File: src/rtl/drip_pulse_emitter.sv
// Emits a preset number of timed valve pulses from a two-digit BCD drip count,
// exposing the remaining count as BCD. Define DRIP_PAUSE_EN to add a pause input.
module drip_pulse_emitter #(
    parameter int PULSE_HIGH = 4,
    parameter int PULSE_LOW  = 4
) (
    input  logic       clk,
    input  logic       reset,
    input  logic       start,
    input  logic       abort,
`ifdef DRIP_PAUSE_EN
    input  logic       pause,
`endif
    input  logic [3:0] tens_bcd,
    input  logic [3:0] units_bcd,
    output logic       valve,
    output logic       busy,
    output logic       done,
    output logic       err,
    output logic [3:0] rem_tens,
    output logic [3:0] rem_units
);

    localparam logic [7:0] HIGH_LAST = 8'(PULSE_HIGH - 1);
    localparam logic [7:0] LOW_LAST  = 8'(PULSE_LOW - 1);

    // Handshake: start is a level sampled only in IDLE; busy high means a
    // sequence is running and start is ignored; done/err are one-cycle pulses.
    typedef enum logic [1:0] {
        S_IDLE,
        S_HIGH,
        S_LOW,
        S_DONE
    } state_t;

    state_t     state;
    logic [7:0] phase;
    logic       paused;
    logic       last_drip;
    logic       preset_bad;
    logic       preset_zero;

`ifdef DRIP_PAUSE_EN
    assign paused = pause;
`else
    assign paused = 1'b0;
`endif

    assign last_drip   = (rem_tens == 4'd0) && (rem_units == 4'd1);
    assign preset_bad  = (tens_bcd > 4'd9) || (units_bcd > 4'd9);
    assign preset_zero = (tens_bcd == 4'd0) && (units_bcd == 4'd0);

    always_ff @(posedge clk or negedge reset) begin
        if (!reset) begin
            state     <= S_IDLE;
            phase     <= 8'd0;
            valve     <= 1'b0;
            busy      <= 1'b0;
            done      <= 1'b0;
            err       <= 1'b0;
            rem_tens  <= 4'd0;
            rem_units <= 4'd0;
        end else begin
            done <= 1'b0;
            err  <= 1'b0;
            case (state)
                S_IDLE: begin
                    valve <= 1'b0;
                    busy  <= 1'b0;
                    if (start && !abort) begin
                        if (preset_bad) begin
                            err <= 1'b1;
                        end else if (preset_zero) begin
                            rem_tens  <= 4'd0;
                            rem_units <= 4'd0;
                            state     <= S_DONE;
                            done      <= 1'b1;
                        end else begin
                            rem_tens  <= tens_bcd;
                            rem_units <= units_bcd;
                            phase     <= 8'd0;
                            state     <= S_HIGH;
                            valve     <= 1'b1;
                            busy      <= 1'b1;
                        end
                    end
                end
                S_HIGH: begin
                    if (abort) begin
                        state <= S_IDLE;
                        valve <= 1'b0;
                        busy  <= 1'b0;
                    end else if (paused) begin
                        valve <= 1'b0;
                    end else if (phase == HIGH_LAST) begin
                        // BCD decrement with borrow; the count never goes below 00.
                        if (rem_units == 4'd0) begin
                            rem_units <= 4'd9;
                            rem_tens  <= rem_tens - 4'd1;
                        end else begin
                            rem_units <= rem_units - 4'd1;
                        end
                        phase <= 8'd0;
                        valve <= 1'b0;
                        if (last_drip) begin
                            state <= S_DONE;
                            done  <= 1'b1;
                            busy  <= 1'b0;
                        end else begin
                            state <= S_LOW;
                        end
                    end else begin
                        phase <= phase + 8'd1;
                        valve <= 1'b1;
                    end
                end
                S_LOW: begin
                    valve <= 1'b0;
                    if (abort) begin
                        state <= S_IDLE;
                        busy  <= 1'b0;
                    end else if (!paused) begin
                        if (phase == LOW_LAST) begin
                            phase <= 8'd0;
                            state <= S_HIGH;
                            valve <= 1'b1;
                        end else begin
                            phase <= phase + 8'd1;
                        end
                    end
                end
                S_DONE: begin
                    state <= S_IDLE;
                    valve <= 1'b0;
                    busy  <= 1'b0;
                end
                default: begin
                    state <= S_IDLE;
                    valve <= 1'b0;
                    busy  <= 1'b0;
                end
            endcase
        end
    end

endmodule

File: config.mk
export PLATFORM = ihp-sg13g2
export DESIGN_NAME = drip_pulse_emitter
export DESIGN_NICKNAME = d
export VERILOG_FILES = /design/src/rtl/drip_pulse_emitter.sv
export SDC_FILE = /design/constraint.sdc
export NUM_CORES = 1
export LEC_CHECK = 0
export ABC_AREA = 0
export ABC_CLOCK_PERIOD_IN_PS = 3700
export BUFFER_PORTS_ARGS = -buffer_cell sg13g2_buf_2
export CORE_UTILIZATION = 54
export CTS_CLUSTER_DIAMETER = 200
export CTS_CLUSTER_SIZE = 4
export DETAILED_ROUTE_END_ITERATION = 8
export GPL_ROUTABILITY_DRIVEN = 0
export PLACE_DENSITY_LB_ADDON = 0.15
export SKIP_LAST_GASP = 1
export SYNTH_ARGS = -nofsm -noshare
export SYNTH_HDL_FRONTEND = slang
export SYNTH_SLANG_ARGS = --single-unit
export TNS_END_PERCENT = 100
File: constraint.sdc
create_clock -name clk -period 3.7 [get_ports clk]
set_input_delay 0.555 -clock clk [delete_from_list [all_inputs] [get_ports clk]]
set_output_delay 0.555 -clock clk [all_outputs]
set_load 0.01 [all_outputs]
==> run_results.csv, run 1 <==
group,metric,value,unit
status,status,"finished, final reports clean",
synth,synth_cells,157,
timing,min_period_over_period,44.7,%
worst_setup_path,cpMaxStageDelayCell,"nor4_1",
routing,drt_wl_total,4500,um
clock_network,cts_tree,"built",
clock_network,clk_pin_slew,0.07,ns
clock_network,cts_sinks,22,
clock_network,cts_buffer_depth,2,
layout,fin_util,62.7,%
floorplanning,start_util,56.4,%
timing,worst_clock_skew,0.0169,ns
global_routing,antenna_found_initial,0,
hold_path,holdCritPathClass,"register to register",
layout,final_cell_count_no_fill,192,
floorplanning,design.die.area,10300,sq um
pwr,p_total,737,uW
timing,tns,0,ns
timing,drv_fanout,0,
synth,yosysWarnings,1,
layout,layout_commonest_cell,"o21ai_1",
worst_setup_path,crit_path_start_kind,"input port",
global_routing,grt_max_degree,9,
clock_network,ctsResizeCount,0,
clock_network,postCtsHoldBufs,0,
floorplanning,rows,17,
place,io_buffers,23,
routing,dr.pass1.iters,4,
routing,ant_nets,0,
floorplanning,dieWidth,101,um
synth,syn_area_per_cell,15.2,sq um
layout,stdcell_area,2650,sq um
synth,synth_top_cell_by_area,"dfrbpq_1",
worst_setup_path,critical_path_required,3.77,ns
routing,drt-initial-drc-count,107,
worst_setup_path,worstPathCellList,"buf_2, nor4_1, nand2_1, a21oi_1, buf_1, buf_1, o21ai_1, a21oi_1",
global_routing,grt-ovfl-total,0,
floorplanning,taps,0,
timing,finalHoldViolations,0,
pwr,pwr_density_cell,278,nW/um^2
pwr,p_leak,113,nW
worst_setup_path,cp-end-kind,"register",
synth,syn_area,2380,sq um
timing,setup_violations,0,
synth,ys_types,31,
routing,vias,1253,
global_routing,grt_usage,6.43,%
synth,synth_area_leaders,"dfrbpq_1 (45%), o21ai_1 (11%), a21oi_1 (5.3%), nand2_1 (3.7%), and2_1 (3.4%)",
layout,areaGrowthSynthToFinish,11.3,%
worst_setup_path,max_stage_delay,0.21,ns
layout,multiInputGateArea,1190,sq um
global_routing,grt_pass1_wl,7500,um
pwr,ir_worst_vdd,4.79,mV
timing,layout_min_cycle_time,1.65,ns
layout,antennaDiodeCount,0,
timing,rsz0062_at_grt,"no",
worst_setup_path,critPathMaxFanout,8,
flow_run,max-cap-violations,0,
floorplanning,die_h,101,um
routing,wl_per_cell,23.4,um
synth,synth_top_area_share,45.2,%
timing,max_freq,605,MHz
layout,final_cell_mix,"o21ai_1 (29), buf_2 (28), dfrbpq_1 (22), a21oi_1 (14), nand2_1 (12)",
synth,synth_fp_nets,169,
worst_setup_path,cp_data_arrival_time,1.73,ns
synth,seq_area_frac_synth,45.2,%
layout,drive_gt1_share,18.8,%
worst_setup_path,worstSetupPathType,"input port to register",
layout,layout.nets,204,
place,postPlaceCellArea,2590,sq um
routing,drc,0,
floorplanning,core_area,4230,sq um
timing,drv_slew,0,
clock_network,cts_buffers,5,
place,dp_hpwl,3510,um
timing,worst_pin_slew,0.372,ns
routing,vias_per_cell,6.53,
clock_network,insertion_delay,0.21,ns
clock_network,clockRootBuffer,"buf_2",
global_routing,first_global_vias,1300,
place,dp.cells,185,
layout,num-fill-cells,214,
floorplanning,ios,24,
timing,slew_headroom,85.2,%
clock_network,htreeDepth,2,
synth,synth_seq_cells,22,
layout,register_area,1080,sq um
clock_network,post-cts-setup-buffer-count,0,
## area by class of cell
class	instances	area share [%]
clock buffers	5	1.71
clock inverters	2	0.411
inverters	8	1.64
multi-input cells	122	45.0
flip-flops and latches	22	40.7
repair buffers	33	10.6
## through the flow
stage | setup WS, ns | hold slack, ns
after detailed placement | 1.86 | 0.314
after floorplan | 2.22 | 0.296
after global routing | 1.95 | 0.349
after CTS | 2.07 | 0.331
final | 2.05 | 0.325
after global placement | 1.94 | 0.292
## flip-flops by register name, summed over array words and instances (netlist names)
signal / cells
phase: 8
rem_tens: 4
rem_units: 4
state: 2
busy: 1
done: 1
err: 1
valve: 1
## report_power, final
| group | switching [mW] | internal (mW) |
|---|---|---|
| combinational | 0.117 | 0.0803 |
| sequential | 0.0470 | 0.412 |
| clock | 0.0522 | 0.0287 |
| total | 0.217 | 0.521 |
## worst max-delay path, delay by kind of cell
family / cells / cell delay, ns
buf+inv: 3 / 0.42
simple gates: 2 / 0.41
compound gates: 3 / 0.34
## worst paths after layout
| kind | start | to | slack, ns | cells past startpoint |
|---|---|---|---|---|
| hold / removal | busy | busy | 0.33 | 2 |
| setup reg to reg | state[0] | phase[6] | 2.41 | 5 |
| min in group asynchronous | reset | phase[7] | 0.52 | 1 |
| setup / recovery | units_bcd[0] | phase[3] | 2.05 | 8 |
| hold reg to reg | busy | busy | 0.33 | 2 |
| max in group asynchronous | reset | rem_tens[2] | 2.72 | 3 |
## cell families after synthesis
group	count (synthesis)	share of synthesized area, %
and+or+nand+nor	72	30.0
DFF	22	45.2
buffers and inverters	13	4.72
AOI/OAI and AO/OA	50	20.0
## cell usage after synthesis
master / n
or4_2: 1
nor2b_1: 1
nand4_1: 1
a221oi_1: 1
or2_2: 1
dfrbpq_1: 22
or3_1: 4
nor2b_2: 1
nand3b_1: 1
a21oi_1: 14
and4_2: 1
inv_1: 8
buf_1: 3
or4_1: 4
and2_1: 9
nand3_1: 8
a21oi_2: 1
nor3_1: 5
nand2b_1: 3
nand2_1: 12
a21o_2: 1
nor4_1: 4
and3_1: 1
or3_2: 1
buf_8: 2
or2_1: 1
a22oi_1: 4
nor2_1: 10
nor4_2: 1
o21ai_1: 29
and4_1: 2
## per-layer routing
metal / wire length (um) / vias up / share of wire (%) / GRT usage [%]
Metal2: 2280 / 570 / 51 / 16.2
Metal3: 2050 / 27 / 46 / 10.1
Metal5: 0 / - / 0 / 0
Metal4: 163 / 0 / 3.6 / 0.329
Metal1: - / 656 / - / -
(Power assumes the default switching activity.)
==> run 2, diff against run 1 <==
ABC_AREA = 1   (was 0)
ABC_CLOCK_PERIOD_IN_PS = 1500   (was 3700)
CORE_UTILIZATION = 51   (was 54)
clock period = 1.5 ns   (was 3.7 ns; I/O delays follow)
==> run_results.csv, run 2 <==
group,metric,value,unit
floorplanning,start_util,54.9,%
layout,num-fill-cells,249,
synth,synth_fp_nets,188,
clock_network,postCtsHoldBufs,0,
routing,drt-initial-drc-count,77,
clock_network,insertion_delay,0.21,ns
floorplanning,core_area,4350,sq um
synth,synth.top_cells.by_count,"nand2_1 (31), dfrbpq_1 (22), o21ai_1 (21), nor2_1 (20), inv_1 (16)",
pwr,pwr_density_cell,825,nW/um^2
layout,layout_commonest_cell,"nand2_1",
timing,tns,0,ns
worst_setup_path,critical_path_required,1.57,ns
worst_setup_path,cpMaxStageDelayCell,"dfrbpq_1",
worst_setup_path,critPathMaxFanout,8,
layout,antennaDiodeCount,0,
global_routing,antenna_found_initial,0,
global_routing,first_global_vias,1222,
timing,layout_setup_ws,0.303,ns
global_routing,grt_max_degree,9,
routing,wl_metal2,2210,um
synth,syn_area,2390,sq um
pwr,ir_worst_vdd,8.58,mV
worst_setup_path,cp_num_buf_inv,0,
clock_network,clk_pin_slew,0.07,ns
routing,drt_wl_total,4170,um
worst_setup_path,critPathTopFamily,"simple AND/OR/NAND/NOR gates",
pwr,p_total,2.19,mW
timing,setup_violations,0,
global_routing,grt_pass1_wl,6900,um
timing,worst_clock_skew,0.0158,ns
timing,worst_pin_slew,0.207,ns
clock_network,cts_tree,"built",
place,io_buffers,23,
synth,ys_types,24,
synth,synth_top_area_share,45.2,%
pwr,p_leak,115,nW
timing,drv_slew,0,
synth,yosys_most_used_dff,"dfrbpq_1",
timing,rsz0062_at_grt,"no",
floorplanning,taps,0,
timing,drv_fanout,0,
timing,layout_min_cycle_time,1.20,ns
floorplanning,design.die.area,10700,sq um
timing,max_freq,835,MHz
global_routing,grt-ovfl-total,0,
synth,synth_area_leaders,"dfrbpq_1 (45%), nand2_1 (9.4%), o21ai_1 (8.0%), nor2_1 (6.1%), a21oi_1 (5.3%)",
layout,fin_util,61.0,%
routing,dr.pass1.iters,4,
worst_setup_path,max_stage_delay,0.24,ns
floorplanning,dieWidth,103,um
routing,metal4_length,133,um
synth,synth_seq_cells,22,
routing,drc,0,
worst_setup_path,cp-end-kind,"register",
synth,synth_top_cell_by_area,"dfrbpq_1",
layout,layout.nets,221,
synth,seq_area_frac_synth,45.2,%
clock_network,clockRootBuffer,"buf_2",
layout,areaGrowthSynthToFinish,11.3,%
global_routing,grt_usage,5.85,%
synth,synth_cells,176,
layout,top_register,"phase",
timing,finalHoldViolations,0,
clock_network,post-cts-setup-buffer-count,0,
layout,final_cell_mix,"nand2_1 (31), buf_2 (28), dfrbpq_1 (22), o21ai_1 (21), nor2_1 (20)",
place,pre_cts_ws,0.304,ns
floorplanning,rows,17,
timing,slew_headroom,91.8,%
floorplanning,ios,24,
routing,vias_per_cell,5.79,
synth,syn_area_per_cell,13.6,sq um
place,dp_hpwl,3360,um
clock_network,ctsResizeCount,0,
floorplanning,die_h,103,um
worst_setup_path,crit_path_start_kind,"register",
routing,wl_per_cell,19.9,um
clock_network,htreeDepth,2,
layout,largest_register_ffs,8,
routing,wl_metal3,1820,um
worst_setup_path,worstPathCellList,"nand2_2, nor2_2, nor2_2, o21ai_1, nand2_1, nor2b_2, nand2_1, o21ai_1",
layout,drive_gt1_share,22.0,%
worst_setup_path,worstSetupPathType,"register to register",
worst_setup_path,cp_data_arrival_time,1.27,ns
synth,yosys.cell_count.top_type,"nand2_1",
routing,ant_nets,0,
routing,vias,1211,
clock_network,cts_buffers,5,
status,status,"finished, final reports clean",
timing,min_period_over_period,79.8,%
layout,reg_top3,"phase x8, rem_tens x4, rem_units x4",
flow_run,max-cap-violations,0,
clock_network,cts_sinks,22,
synth,yosysWarnings,1,
hold_path,holdCritPathClass,"input port to register",
clock_network,cts_buffer_depth,2,
[run 2: worst register-to-register path: stages, from the launching register on]
cell and delay (ns):
dfrbpq_1 0.24, nand2_2 0.11, nor2_2 0.13, nor2_2 0.09, o21ai_1 0.07, nand2_1 0.08, nor2b_2 0.17, nand2_1 0.12
o21ai_1 0.06
[run 2: final cells by class]
cell class,instances,area (sq um),area share (%)
multi-input cells,128,1130,42.6
clock inverters,2,10.9,0.410
repair buffers,29,252,9.50
inverters,23,138,5.19
clock buffers,5,45.4,1.71
flip-flops and latches,22,1080,40.6
[run 2: stage by stage]
stage | cell area, sq um | hold WS [ns] | std cells
after floorplan | 2390 | 0.277 | 176
after global placement | 2600 | 0.277 | 202
final | 2650 | 0.231 | 209
after CTS | 2650 | 0.226 | 209
after detailed placement | 2600 | 0.286 | 202
after global routing | 2650 | 0.228 | 209
[run 2: cell families after synthesis]
logic type	Yosys count	share of synthesized area [%]
buf+inv	26	7.45
simple gates	87	30.8
compound gates	38	14.8
xor+xnor	3	1.83
flops	22	45.2
[run 2: where the power goes]
| group | internal (mW) | switching, mW |
|---|---|---|
| logic | 0.304 | 0.522 |
| clock network | 0.0705 | 0.120 |
| registers | 1.06 | 0.109 |
| total | 1.44 | 0.751 |
[run 2: per-layer routing]
| layer | track usage [%] | part of all wire [%] |
|---|---|---|
| Metal2 | 15.5 | 53 |
| Metal3 | 8.69 | 44 |
| Metal4 | 0.137 | 3.2 |
| Metal5 | 0 | 0 |
[run 2: final timing paths]
check                      slack [ns]         start            to  depth (start not counted)
max in group asynchronous        0.95         reset      phase[6]                          2
min reg2reg                      0.30          busy          busy                          2
min in group asynchronous        0.26         reset      phase[3]                          1
max reg2reg                      0.30      state[0]         valve                          8
min                              0.23  units_bcd[0]  rem_units[0]                          3
max                              0.30      state[0]         valve                          8
==> run 3, diff against run 2 <==
ABC_CLOCK_PERIOD_IN_PS = 1200   (was 1500)
CORE_UTILIZATION = 54   (was 51)
clock period = 1.2 ns   (was 1.5 ns; I/O delays follow)
==> run_results.csv, run 3 (same netlist as run 2, synthesis figures left out) <==
group,metric,value,unit
flow_run,max-cap-violations,0,
floorplanning,design.die.area,10300,sq um
worst_setup_path,critPathMaxFanout,7,
floorplanning,ios,24,
floorplanning,start_util,56.5,%
floorplanning,taps,0,
floorplanning,die_h,101,um
global_routing,metal4_usage,0.188,%
layout,num-fill-cells,232,
worst_setup_path,cpMaxStageDelayCell,"dfrbpq_1",
pwr,ir_worst_vdd,5.86,mV
global_routing,grt_use_metal3,9.36,%
worst_setup_path,cp_data_arrival_time,1.20,ns
layout,layout_commonest_cell,"nand2_1",
pwr,power.share.combinational,40.0,%
clock_network,clockRootBuffer,"buf_2",
clock_network,clk_pin_slew,0.07,ns
worst_setup_path,critical_path_required,1.28,ns
layout,drive_gt1_share,23.9,%
layout,multiInputGateArea,1140,sq um
clock_network,htreeDepth,2,
timing,worst_pin_slew,0.218,ns
worst_setup_path,cp_num_buf_inv,2,
timing,worst_clock_skew,0.0154,ns
timing,finalHoldViolations,0,
hold_path,holdCritPathClass,"input port to asynchronous set/reset pin",
place,io_buffers,23,
timing,min_period_over_period,93.3,%
global_routing,antenna_found_initial,0,
floorplanning,core_area,4230,sq um
timing,whs,0.188,ns
clock_network,cts_buffers,5,
layout,areaGrowthSynthToFinish,15.6,%
layout,final_cell_mix,"nand2_1 (30), buf_2 (29), dfrbpq_1 (22), o21ai_1 (21), nor2_1 (19)",
timing,slew_headroom,91.3,%
global_routing,grt-ovfl-total,0,
timing,setup_violations,0,
worst_setup_path,cp-end-kind,"register",
timing,layout_min_cycle_time,1.12,ns
clock_network,cts_sinks,22,
worst_setup_path,crit_path_start_kind,"register",
layout,layout.nets,230,
floorplanning,rows,17,
timing,drv_slew,0,
routing,wl_per_cell,20.7,um
pwr,switching_share,34.5,%
global_routing,grt_usage,6.09,%
routing,drc,0,
worst_setup_path,worstPathCellList,"inv_2, nand2_2, nor2_2, nor2_2, o21ai_1, nand3_1, buf_4, nor2_2, nor2_1, nor2_1",
layout,final_cell_count_no_fill,218,
layout,antennaDiodeCount,0,
pwr,cellInternalPower,1.87,mW
worst_setup_path,critPathLaunch,"state[1]",
routing,vias_per_cell,5.77,
status,status,"finished, final reports clean",
routing,ant_nets,0,
global_routing,first_global_vias,1204,
clock_network,postCtsHoldBufs,0,
worst_setup_path,worstSetupPathType,"register to register",
layout,register_area,1080,sq um
routing,dr.pass1.iters,4,
floorplanning,dieWidth,101,um
routing,drt_wl_total,4520,um
pwr,p_clk_share,8.5,%
timing,drv_fanout,0,
place,dp_hpwl,3490,um
worst_setup_path,critPathTopFamily,"simple AND/OR/NAND/NOR gates",
place,dp.cells,206,
routing,drt-initial-drc-count,85,
routing,vias,1258,
pwr,pwr_density_cell,1040,nW/um^2
clock_network,cts_buffer_depth,2,
clock_network,cts_tree,"built",
clock_network,insertion_delay,0.20,ns
worst_setup_path,r2r-start,"state[1]",
worst_setup_path,path_common_cell,"nor2_2",
layout,top_register,"phase",
pwr,p_leak,103,nW
pwr,power.switching,985,uW
global_routing,top_usage_layer,"Metal2",
worst_setup_path,max_stage_delay,0.21,ns
global_routing,grt_pass1_wl,7130,um
layout,reg_top3,"phase x8, rem_tens x4, rem_units x4",
layout,largest_register_ffs,8,
global_routing,grt_max_degree,9,
global_routing,grt_use_metal2,15.7,%
pwr,seqPwrFrac,51.5,%
timing,max_freq,893,MHz
run 3: timing repair:
action / in CTS / in global routing
setup buffers: 0 / 5
setup endpoints to repair: 0 / 8
resized for setup: 0 / 5
endpoints found under the hold margin: 0 / 0
run 3: area by class of cell:
cell class / instances / share of cell area (%)
Clock buffer: 5 / 1.64
Clock inverter: 2 / 0.395
Timing Repair Buffer: 38 / 12.4
Sequential cell: 22 / 39.1
Multi-Input combinational cell: 128 / 41.4
Inverter: 23 / 5.00
run 3: worst paths after layout:
check	end	slack, ns	cells after the start
max	phase[1]	0.08	10
min	phase[4]	0.19	1
max reg2reg	phase[1]	0.08	10
min reg2reg	busy	0.30	2
max in group asynchronous	err	0.72	2
min in group clk	rem_units[0]	0.19	3
run 3: layer usage:
layer	up-vias	wire (um)	share of wire, %
Metal3	39	1920	42
Metal1	673	-	-
Metal4	0	156	3.4
Metal5	-	0	0
Metal2	546	2450	54
run 3: power by group through the flow:
stage / Clock [mW] / Combinational, mW / Sequential [mW]
floorplan: 0 / 0.712 / 1.49
global placement: 0 / 1.03 / 1.48
detailed placement: 0 / 1.05 / 1.49
CTS: 0.257 / 1.06 / 1.47
global route: 0.285 / 1.26 / 1.49
finish: 0.243 / 1.14 / 1.47
run 3: metrics by stage:
step	worst slack [ns]	area [sq um]	total power [mW]	setup TNS [ns]	utilization [%]
after CTS	0.0656	2690	2.79	0	63.5
final	0.0804	2760	2.86	0	65.3
after global placement	0.0914	2630	2.51	0	62.2
after floorplan	0.225	2390	2.20	0	-
after global routing	-0.0213	2760	3.04	-0.0213	65.3
after detailed placement	0.0661	2630	2.54	0	62.2
